## src/rtl/tdm_demux_1x4.sv

```systemverilog
// 1:4 TDM demultiplexer: deserialises a 4-slot, 1-bit-per-slot frame stream
// aligned by fsync, with HUNT/LOCKED framing and error reporting.
module tdm_demux_1x4 (
  input  logic       clk,
  input  logic       rst_n,
  input  logic       en,
  input  logic       din,
  input  logic       fsync,
  output logic [3:0] y,
  output logic       valid,
  output logic [1:0] sel,
  output logic       locked,
  output logic       sync_err
);

  typedef enum logic {HUNT, LOCKED} state_t;

  state_t     state, state_nxt;
  logic [1:0] sel_nxt;
  // Slot 3 is never buffered: it goes straight into y with slots 0..2.
  logic [2:0] shadow, shadow_nxt;
  logic [3:0] y_nxt;
  logic       valid_nxt, err_nxt;

  always_ff @(posedge clk) begin
    if (!rst_n) begin
      state    <= HUNT;
      sel      <= '0;
      shadow   <= '0;
      y        <= '0;
      valid    <= 1'b0;
      sync_err <= 1'b0;
    end else begin
      state    <= state_nxt;
      sel      <= sel_nxt;
      shadow   <= shadow_nxt;
      y        <= y_nxt;
      valid    <= valid_nxt;
      sync_err <= err_nxt;
    end
  end

  always_comb begin
    state_nxt  = state;
    sel_nxt    = sel;
    shadow_nxt = shadow;
    y_nxt      = y;
    valid_nxt  = 1'b0;
    err_nxt    = 1'b0;
    if (en) begin
      unique case (state)
        HUNT: begin
          sel_nxt = '0;
          if (fsync) begin
            shadow_nxt[0] = din;
            sel_nxt       = 2'd1;
            state_nxt     = LOCKED;
          end
        end
        LOCKED: begin
          if (fsync) begin
            // Early marker restarts the frame from slot 0; aligned marker is clean.
            err_nxt       = (sel != 2'd0);
            shadow_nxt[0] = din;
            sel_nxt       = 2'd1;
          end else if (sel == 2'd0) begin
            err_nxt   = 1'b1;
            sel_nxt   = '0;
            state_nxt = HUNT;
          end else if (sel == 2'd3) begin
            y_nxt     = {din, shadow};
            valid_nxt = 1'b1;
            sel_nxt   = '0;
          end else begin
            shadow_nxt[sel] = din;
            sel_nxt         = sel + 2'd1;
          end
        end
        default: state_nxt = HUNT;
      endcase
    end
  end

  always_comb begin
    locked = (state == LOCKED);
  end

endmodule

```

## config.mk

```make
export PLATFORM = ihp-sg13g2
export DESIGN_NAME = tdm_demux_1x4
export DESIGN_NICKNAME = d
export VERILOG_FILES = /design/src/rtl/tdm_demux_1x4.sv
export SDC_FILE = /design/constraint.sdc
export NUM_CORES = 1
export LEC_CHECK = 0
export BUFFER_PORTS_ARGS = -buffer_cell sg13g2_buf_2
export CORE_AREA = 20 20 83 86
export DETAILED_ROUTE_END_ITERATION = 8
export DIE_AREA = 0 0 103 106
export GPL_ROUTABILITY_DRIVEN = 0
export HOLD_SLACK_MARGIN = 0.12
export SETUP_SLACK_MARGIN = 0.2
export SYNTH_ARGS = -nofsm -noshare
export SYNTH_HDL_FRONTEND = slang
export SYNTH_SLANG_ARGS = --single-unit
export TNS_END_PERCENT = 5
```

## constraint.sdc

```tcl
create_clock -name clk -period 1.6 [get_ports clk]
set_input_delay 0.16 -clock clk [delete_from_list [all_inputs] [get_ports clk]]
set_output_delay 0.16 -clock clk [all_outputs]
set_load 0.02 [all_outputs]
```

# After elaboration in Yosys (flattened, before gate mapping)
# Cells that the tools add are included.
word_totals:
  latchBits: 0
  output_inout_bits: 9
  elab_cells: 48
  ramBits: 0
  reg_bits: 12
  memories: 0
  input_bits: 5
  rom_bits: 0
op_classes:
  mul: 0
  muxes: 20
  reduce_logical: 8
  n_eq_ne: 4
  n_div: 0
  bitwise_logic: 6
  n_addsub: 1
  shifts: 0
  n_lt_le_gt_ge: 2
op_table:
  columns: ["operator", "n"]
  rows:
  - ["$mux 1", 12]
  - ["$reduce_and 5->1", 2]
  - ["$mux 2", 3]
  - ["$ne 3x3->1 const B", 2]
  - ["$not 1->1", 6]
  - ["$reduce_or 5->1", 1]
  - ["$pmux 1 s2", 2]
  - ["$pmux 2 s2", 1]
  - ["$reduce_and 4->1", 1]
  - ["$bwmux 3", 1]
  - ["$lt 2x3->1 const B", 1]
  - ["$reduce_and 3->1", 1]
  - ["$add 2x1->2 const B", 1]
  - ["$demux 1 s2", 1]
  - ["$eq 2x2->1 const B", 1]
  - ["$ge 2x1->1 const B", 1]
  - ["$logic_not 2->1", 1]
  - ["$ne 2x2->1 const B", 1]
  - ["$reduce_bool 2->1", 1]
  - ["$logic_and 1x1->1", 1]

# Depth between registers and ports, before layout
# Gate-level depths: netlist (run 1).
logic_depth:
  ltp_word: 9
  mapped_depth: 4
  depth_no_buf: 3

# Worst setup path before layout (run 1)
# OpenSTA, ideal clock, no wires.
synth_path:
  kind: "flip-flop to flip-flop"
  startpoint: "register sel[0]"
  endpoint: "register y[3]"
  period_less_slack_ps: 924
  required_ps: 1478
  n_path_buf: 1
  path_stages_with_launch: 5
  setup_slack_ps: 676
  arrival_ps: 802
  setup_ps: 122
  path_cell_list: "dfrbpq_1 -> nor2b_2 -> and4_1 -> buf_4 -> mux2_1"
synth_between:
  elab_chain_len: 3
  word_cells_on_any_way: 4
  cone_classes: "eq/ne: 1; bitwise: 1; reduce/logical: 2"
synth_rtl:
  columns: ["element", "line_no", "rtl"]
  rows:
  - ["start, declared", "11", "output logic [1:0] sel,"]
  - ["start signal, assigned", "35", "sel <= sel_nxt;"]
  - ["$logic_not 2->1", "66", "end else if (sel == 2'd0) begin"]
  - ["$not 1->1 (no source line)", null, null]
  - ["$reduce_and 5->1 (no source line) *", null, null]
  - ["end signal, assigned", "37", "y <= y_nxt;"]
  - ["end, declared", "9", "output logic [3:0] y,"]
# Mark *: on every way between the ends. The rest lies on a longest branch, timed or not.
# A chain may end at the register's enable or synchronous reset.

# Final worst setup path (run 1)
layout_path:
  startpoint: "register sel[0]"
  endpoint: "register y[2]"
# Same word-level chain as after synthesis.

==> impl_results.md, run 1 <==
- Status: finished clean
- Initial DRC count: 60
- Crit start category: register
- Number of cells in the finished layout apart from fillers: 80
- Core region area: ~0.0038 mm^2
- Skew-Pair Late Insertion Delay: about 0.16 ns
- Area occupied by multi-input gates: around 400 um^2
- RSZ-0062 raised after global routing: false
- Avg Vias per Cell: 5.250
- Arr. time, crit path: between 0.9 and 1 ns
- Post-synthesis sequential area ratio: between 50% and 60%
- Sequential Area: around 600 um^2
- R2r startpoint: sel[0]$_SDFFE_PN0P_
- Max Clk Rate: 1.078 GHz
- Routed len/inst: ~20 um
- # fillers: 255
- CP max stage delay: 0.25 ns
- Req. time, crit path: around 1.7 ns
- Final slew viol count: 0
- Count of state elements after synthesis: 12
- XOR/XNOR Fraction of Synth Area: ~1.4%
- Buffers added on ports: 13
- Worst Hold Path EP: sel[0]$_SDFFE_PN0P_
- Largest net degree at the start of global routing: 9
- Root Buffer: buf_2
- CTS buffer count: 3
- Pleak: about 160 nW
- Tot Pwr: around 0.53 mW
- Syn Inst Count: 54
- Worst setup margin: just under 0.7 ns
- Placed inst area: between 0.001 and 0.0015 mm^2
- Clock Path Buffers: 2
- # DRC: 0
- Place WS: between 0.6 and 0.7 ns
- # Post-CTS Setup Buffers: 0
- Share of layout cells above drive strength 1: approximately 23%
- Mux cell area share after synthesis: approximately a tenth
- Top Ports: 14
- Pins over their fanout limit: 0
- Final ANT Viol Nets: 0
- Ant diodes: 0
- Combinational family with the most area after synthesis: simple AND/OR/NAND/NOR gates
- Pwr dens: 430.2 mW/mm^2
- Hpwl dp: ~1.3 mm
- Compound-gate portion of the synthesized area: 7.215%
- Total Wirelength: 1.603 mm
- Via Count: 420
- Critical Path End Type: register
- Initial antenna violation count: 0
- Cell Area, Synth: about 0.0010 mm^2
- Max-cap violations: 0
- PostCTS Resize Cnt: 0
- GRT overflow: 0
- CTS tree: done
- GR Util All Layers: under 10%
- Clock Pin Slew Worst Setup and Hold Paths: about 0.060 ns
- Clock skew: 0.002714 ns
- Placed Instances: a little under 80
- Clock sink count: 12
- VDD IR max: roughly 1.7 mV
- Tightest Pin Transition: between 0.15 and 0.2 ns
- Tapcells: 0
- H-tree depth: 1
- CP Cell Sequence: nor2b_2 -> and4_1 -> mux2_1
- FF-to-FF setup slack: 0.67 ns
- Critical register-to-register path endpoint: y[2]$_SDFFE_PN0P_
- Min-Delay Path Depth: 3
- FF-to-FF path depth: 3
- Post-synthesis simple-gate area fraction: 19.37%
- Critical path class: register to register
- Slowest-stage cell, CP: dfrbpq_1
- Vias in the first global route: 466
- Max-slew headroom: 93.69%
- Hold Violations, Final: 0
- Worst min-delay path category: primary input to register
- Cell area after layout: 0.001241 mm^2
- Total Nets Final: 87
- Tmin final: ~0.93 ns
- Area Overhead vs Synth: 20.42%
- Die area: around 0.011 mm^2
- Initial Util: 27.31%
- Rows: 16
- First-pass GRT wire length: ~2.7 mm
- # setup viols final: 0
- Die Height: ~110 um
- Hold_sp: rst_n
- Fin Hold WS: between 0.15 and 0.2 ns
- Syn_area_per_cell: 19.08 um^2
- CP Max Fanout: 6
- Post-route clock period utilization: about 58%
- DR pass1 iterations: 4
- Ys Warns: 1
- Yosys cell types: 20
- Final Util: 32.88%
- Setup TNS: 0 ns
- CTS Hold Bufs: 0
- Die span in x: slightly above 100 um
how the worst max path moves through the flow:
stage | start | end | cells past startpoint
after floorplan | sel[0]$_SDFFE_PN0P_ | y[3]$_SDFFE_PN0P_ | 4
after global placement | sel[0]$_SDFFE_PN0P_ | y[0]$_SDFFE_PN0P_ | 3
after detailed placement | sel[0]$_SDFFE_PN0P_ | y[3]$_SDFFE_PN0P_ | 3
after CTS | sel[0]$_SDFFE_PN0P_ | y[2]$_SDFFE_PN0P_ | 3
after global routing | sel[0]$_SDFFE_PN0P_ | y[2]$_SDFFE_PN0P_ | 3
final | sel[0]$_SDFFE_PN0P_ | y[2]$_SDFFE_PN0P_ | 3
state kept, by name, summed over array words and instances (netlist names):
signal    cells
sync_err      1
valid         1
locked        1
shadow        3
y             4
sel           2
cell usage after synthesis, drive strengths merged:
cell type / count / area, um^2
dfrbpq: 12 / 587.9
and2: 9 / 81.65
mux2: 6 / 108.9
a21oi: 5 / 45.36
inv: 3 / 16.33
nand2: 3 / 21.77
nor2b: 3 / 30.84
buf: 2 / 21.77
o21ai: 2 / 18.14
a22oi: 1 / 10.85
and4: 1 / 14.52
nand3: 1 / 9.072
nand4: 1 / 10.89
nor3: 1 / 9.072
nor4: 1 / 10.89
or2: 1 / 10.89
tiehi: 1 / 7.258
xor2: 1 / 14.52
per-layer routing:
metal   GRT usage, %  part of all wire (%)  routed length (um)  vias up
Metal5             0                     0                   0        -
Metal1             -                     -                   -      233
Metal4             0                  0.62                  10        0
Metal3         4.312                    53                 842        4
Metal2         5.149                    47                 751      183
critical path, delay by kind of cell (launching register included):
family / cells / cell delay, ns
simple gates: 2 / 0.39
mux: 1 / 0.19
flops: 1 / 0.25
where the power goes:
part           switching (mW)  internal (mW)
Combinational          0.0175         0.0110
Clock                  0.0566         0.0375
Sequential            0.00330          0.408
Total                  0.0774          0.456
layout make-up:
class,count,share of cell area [%]
repair buffers,14,10.09
clock buffers,3,2.193
multi-input cells,36,32.02
flip-flops and latches,12,47.37
inverters,3,1.316
tie cells,12,7.018
cells in the final DEF (no fill, tap or decap):
| cell type | count |
|---|---|
| a21oi_1 | 5 |
| a22oi_1 | 1 |
| and2_1 | 9 |
| and4_1 | 1 |
| buf_1 | 1 |
| buf_2 | 16 |
| dfrbpq_1 | 12 |
| inv_1 | 3 |
| mux2_1 | 6 |
| nand2_1 | 3 |
| nand3_1 | 1 |
| nand4_1 | 1 |
| nor2b_1 | 2 |
| nor2b_2 | 1 |
| nor3_1 | 1 |
| nor4_1 | 1 |
| o21ai_1 | 2 |
| or2_2 | 1 |
| tiehi | 12 |
| xor2_1 | 1 |
kinds of logic after synthesis:
kind of cell,after synthesis
buffers and inverters,5
other,1
muxes,6
and+or+nand+nor,21
DFF,12
xor gates and xnor gates,1
AOI/OAI and AO/OA,8
No activity file was read; power rests on OpenSTA's default activity.
==> inputs of run 2 (changes only) <==
- clock period: 1.6 -> 0.85 ns (I/O delays scaled with it)
==> run 2 against run 1 <==
  * Combinational power up 150%
  * Non-clock buffer count grew 6
  * Count of clock-buffer cells in the layout grew 1
  * Flip-flop and latch count unchanged
  * Die area unchanged
  * Largest power group unchanged
  * Via count increased by 0.95%
  * Sequential power rose by 88%
  * Sequential share of layout area shrank 3.3 points
  * Largest cell class unchanged
==> impl_results.md, run 2 (synthesis results as in run 1) <==
- Most common cell after layout, fill and taps aside: buf_2
- Number of cells in the finished layout apart from fillers: between 80 and 90
- Clock Path Buffers: 2
- VDD IR max: roughly 2.4 mV
- Die area: about 0.011 mm^2
- Status: finished clean
- Setup TNS: 0 ns
- Core region area: 0.003774 mm^2
- Final ANT Viol Nets: 0
- Sequential Area: roughly 590 um^2
- Tightest Pin Transition: 0.1576 ns
- Worst min-delay path category: primary input to register
- CTS buffer count: 3
- Max Clk Rate: about 1.3 GHz
- Placed Instances: 80
- Vias in the first global route: 503
- # DRC: 0
- Number of flip-flops in the largest register: 4
- Routed len/inst: 20.06 um
- Req. time, crit path: around 0.9 ns
- Final Util: between 30 and 40%
- Critical path class: register to register
- Die Height: about 110 um
- RSZ-0062 raised after global routing: true
- Most frequent cells in the layout: 17 x buf_2, 12 x tiehi, 9 x and2_1, 9 x dfrbpq_1, 6 x mux2_1
- Max-cap violations: 0
- Die span in x: 103 um
- Ant diodes: 0
- GR Util All Layers: around 2.5%
- # fillers: between 200 and 300
- CP Max Fanout: 5
- Hpwl dp: about 1.4 mm
- Final slew viol count: 0
- First-pass GRT wire length: 2.944 mm
- Post-route clock period utilization: approximately 94%
- Avg Vias per Cell: roughly 5
- Largest regs: y x4, shadow x3, sel x2
- Largest net degree at the start of global routing: 9
- Initial Util: 27.31%
- # setup viols final: 0
- Clock skew: between 0.003 and 0.004 ns
- GRT overflow: 0
- Hold Violations, Final: 0
- Pins over their fanout limit: 0
- Area occupied by multi-input gates: 417.3 um^2
- Max-slew headroom: a little over nine tenths
- Critical Path End Type: register
- Pleak: around 150 nW
- Via Count: around 420
- Arr. time, crit path: ~0.85 ns
- Top Ports: 14
- Rows: 16
- Buffers added on ports: 13
- CTS tree: done
- Clock Pin Slew Worst Setup and Hold Paths: ~0.07 ns
- Tmin final: 0.7992 ns
- Tapcells: 0
- Root Buffer: buf_2
- Share of layout cells above drive strength 1: 28.74%
- Initial antenna violation count: 0
- Skew-Pair Late Insertion Delay: 0.16 ns
- Area Overhead vs Synth: 30.63%
- Crit start category: register
- Register with the most flip-flops: y
- Pwr dens: between 700 and 800 mW/mm^2
- Clock sink count: 12
- H-tree depth: 1
- DR pass1 iterations: 4
- Total Wirelength: 1.745 mm
- Initial DRC count: 13
- # Post-CTS Setup Buffers: 0
- Total Nets Final: 93
[run 2: cell types whose count changed in the layout (fill, tap and decap cells not counted)]
cell	previous run	this run
buf_1	1	4
nor3_1	1	0
dfrbpq_2	0	3
nor3_2	0	1
nor4_2	0	1
dlygate4sd3_1	0	3
and4_2	0	1
nor4_1	1	0
buf_2	16	17
dfrbpq_1	12	9
and4_1	1	0
[run 2: critical path, cell delays in order, from the launching register on]
cell	delay [ns]
dfrbpq_2	0.20
nor2b_2	0.10
and4_2	0.22
mux2_1	0.17
[run 2: through the flow]
stage / hold slack, ns / setup WS, ns / total power [mW] / cell area [um^2]
5_1_grt: 0.1391 / 0.01459 / 1.071 / 1346
3_5_place_dp: 0.2798 / 0.03722 / 0.8452 / 1237
4_1_cts: 0.1275 / 0.04434 / 1.042 / 1334
6_report: 0.1416 / 0.05082 / 1.034 / 1346
2_1_floorplan: 0.1569 / 0.01379 / 0.8195 / 1121
3_3_place_gp: 0.2774 / 0.05788 / 0.8438 / 1237
[run 2: metal layers]
| metal | vias up | routed length, um | track usage [%] |
|---|---|---|---|
| Metal1 | 245 | - | - |
| Metal2 | 177 | 920 | 5.793 |
| Metal3 | 2 | 822 | 4.279 |
| Metal4 | 0 | 2 | 0 |
| Metal5 | - | 0 | 0 |
[run 2: path summary, 6_finish.rpt]
path	startpoint	endpoint	slack (ns)	cells past startpoint
max	sel[0]$_SDFFE_PN0P_	y[2]$_SDFFE_PN0P_	0.05	3
min	en	shadow[0]$_SDFFE_PN0P_	0.14	3
max reg2reg	sel[0]$_SDFFE_PN0P_	y[2]$_SDFFE_PN0P_	0.05	3
min reg2reg	shadow[0]$_SDFFE_PN0P_	shadow[0]$_SDFFE_PN0P_	0.31	2
[run 2: final cells by class]
class                           count  area share (%)
Multi-Input combinational cell     36           31.00
Inverter                            3           1.213
Sequential cell                    12           44.07
Tie cell                           12           6.469
Clock buffer                        4           2.561
Timing Repair Buffer               20           14.69
[run 2: report_power, final]
| group | total [mW] | switching [mW] | internal, mW |
|---|---|---|---|
| sequential | 0.773 | 0.00328 | 0.770 |
| combinational | 0.0709 | 0.0402 | 0.0307 |
| clock | 0.190 | 0.106 | 0.0835 |
| total | 1.03 | 0.149 | 0.884 |
[run 2: repair_timing]
action | 4_1_cts | 5_1_grt
gates resized for setup | 2 | 4
hold buffers | 3 | 0
hold endpoints to repair | 2 | 0
endpoints found under the setup margin | 14 | 14
==> inputs of run 3 (changes only) <==
- ABC_AREA: default -> 1
- BUFFER_PORTS_ARGS: -buffer_cell sg13g2_buf_2 -> -buffer_cell sg13g2_buf_4
==> run 3 against run 2 <==
  * Clock power grew 5%
  * Flip-flop and latch count stayed put
  * First-iteration DRC count rose by 120%
  * Routed wire length is 8.0% higher
==> impl_results.md, run 3 <==
- Status: finished clean
- Total Wirelength: ~1.9 mm
- Count of state elements after synthesis: 12
- Pleak: roughly 150 nW
- Max Clk Rate: 1.326 GHz
- # fillers: 260
- Cell Area, Synth: a little over 0.001 mm^2
- Critical Path End Type: register
- Most frequent cells in the layout: 13 x buf_1, 13 x buf_4, 12 x tiehi
- Largest regs: y x4, shadow x3, sel x2
- Initial antenna violation count: 0
- Initial DRC count: 29
- Synth top area cells: dfrbpq_1 58%, nor2_1 7.2%, a21oi_1 5.4%, nor3_1 4.5%, nand2_1 4.3%
- Tapcells: 0
- Buffers added on ports: 13
- Register with the most flip-flops: y
- Total Nets Final: 111
- Switching Share: roughly 15%
- Sequential Area: around 590 um^2
- Largest net degree at the start of global routing: 9
- # DRC: 0
- Top cell type's share of synthesized area: between 50% and 60%
- Yosys top cell by area: dfrbpq_1
- Critical path class: register to register
- Arr. time, crit path: ~0.8 ns
- Die area: ~0.011 mm^2
- Routed len/inst: roughly 18 um
- Req. time, crit path: 0.91 ns
- Setup TNS: 0 ns
- Final slew viol count: 0
- Syn Inst Count: just over 60
- Hpwl dp: approximately 1.4 mm
- Internal power: just under 0.9 mW
- CP max stage delay: 0.21 ns
- Root Buffer: buf_2
- Avg Vias per Cell: 4.571
- H-tree depth: 1
- Die span in x: about 100 um
- Tightest Pin Transition: about 0.16 ns
- Slowest-stage cell, CP: dfrbpq_2
- CTS buffer count: 3
- Clk pwr share: a little under a fifth
- Post-synth top cells: 12 x dfrbpq_1, 10 x nor2_1, 6 x a21oi_1, 6 x nand2_1
- DR pass1 iterations: 4
- Tmin final: 0.7543 ns
- Clock Pin Slew Worst Setup and Hold Paths: roughly 0.070 ns
- VDD IR max: around 2.5 mV
- Via Count: 480
- CP Cell Sequence: nand2_2 -> nor2b_2 -> nand2b_2 -> buf_1 -> nor2_2 -> nor3_1
- Clock skew: ~0.002 ns
- Seq pwr share: between 70% and 80%
- Number of flip-flops in the largest register: 4
- Worst setup margin: approximately 0.096 ns
- First-pass GRT wire length: 3.024 mm
- Share of layout cells above drive strength 1: 26.67%
- Core region area: between 0.003 and 0.004 mm^2
- Top Ports: 14
- # setup viols final: 0
- Most common cell in the synthesized netlist: dfrbpq_1
- Place WS: between 0.04 and 0.05 ns
- Ant diodes: 0
- Net switching power: between 0.15 and 0.2 mW
- Post-synthesis sequential area ratio: roughly 58%
- Yosys cell types: 17
- Area Overhead vs Synth: 46.57%
- Syn_area_per_cell: ~16 um^2
- Tot Pwr: about 1.0 mW
- Pins over their fanout limit: 0
- Die Height: ~110 um
- Clock sink count: 12
- Clock Path Buffers: 2
- Initial Util: 26.63%
- Post-route clock period utilization: between 80% and 90%
- Area occupied by multi-input gates: approximately 380 um^2
- GR Util All Layers: under 10%
- Crit start category: register
- Logic pwr share: approximately 7.0%
- CP Max Fanout: 6
- Hold Violations, Final: 0
- Max-slew headroom: between 90% and 100%
- Pwr dens: roughly 710 mW/mm^2
- Vias in the first global route: ~500
- GRT overflow: 0
- Top_reg_cell synth: dfrbpq_1
- CTS tree: done
- Final ANT Viol Nets: 0
- Ys Warns: 1
- Skew-Pair Late Insertion Delay: between 0.15 and 0.2 ns
- Rows: 16
- Worst min-delay path category: primary input to register
- RSZ-0062 raised after global routing: true
- Max-cap violations: 0
## run 3: cell types whose count changed after synthesis, moves of 3 or more
cell      delta
mux2_1       -6
nor3_1       +4
nor2_1      +10
nand2b_1     +3
nand2_1      +3
and2_1       -9
## run 3: area by class of cell
| type | instances | share of cell area, % |
|---|---|---|
| sequential | 12 | 40.27 |
| multi-input combinational | 41 | 25.49 |
| timing repair buffer | 29 | 22.66 |
| tie | 12 | 5.911 |
| inverter | 7 | 3.325 |
| clock buffer | 4 | 2.340 |
## run 3: critical path: cells and delay by family, from the launching register on
kind,cells,cell delay (ns)
flops,1,0.21
buf+inv,1,0.10
simple gates,5,0.33
## run 3: stage by stage
stage          utilization, %  hold slack [ns]  area, um^2  cells
3_5_place_dp            34.04           0.2557        1285     86
3_3_place_gp            34.04           0.2484        1285     86
5_1_grt                 39.04           0.1232        1473    105
2_1_floorplan               -           0.1708        1089     72
6_report                39.04           0.1305        1473    105
4_1_cts                 38.94           0.1277        1470    105
## run 3: power by group through the flow
stage	registers [mW]	clock network (mW)	logic, mW
floorplan	0.791	0	0.0259
global placement	0.789	0	0.0546
detailed placement	0.790	0	0.0562
CTS	0.771	0.209	0.0730
global route	0.771	0.229	0.0816
finish	0.772	0.199	0.0735
## run 3: timing repair
action	CTS	global route
hold buffers	3	0
resized for setup	3	1
endpoints found under the hold margin	5	0
setup buffers	12	0
endpoints found under the setup margin	11	14
## run 3: path summary, 6_finish.rpt
check,slack [ns],end,cells past startpoint,start
setup reg to reg,0.1,y[1]$_SDFFE_PN0P_,6,locked$_SDFFE_PN0P_
hold reg to reg,0.32,shadow[2]$_SDFFE_PN0P_,2,shadow[2]$_SDFFE_PN0P_
setup / recovery,0.1,y[1]$_SDFFE_PN0P_,6,locked$_SDFFE_PN0P_
hold / removal,0.13,sync_err$_SDFF_PN0_,4,fsync
## run 3: routing by layer
layer   vias up  routed length, um  GRT usage (%)
Metal2      196                992          6.207
Metal3        2                891          4.575
Metal4        0                  2              0
Metal5        -                  0              0
Metal1      282                  -              -
## run 3: logic make-up (layout without fill, tap and decap cells)
logic type	count (synthesis)	count (layout)	share of synthesized area, %
buffers and inverters	7	40	4.874
other	1	12	0.7220
xor gates and xnor gates	1	1	1.444
and+or+nand+nor	32	32	27.26
AOI/OAI and AO/OA	8	8	7.220
DFF	12	12	58.48
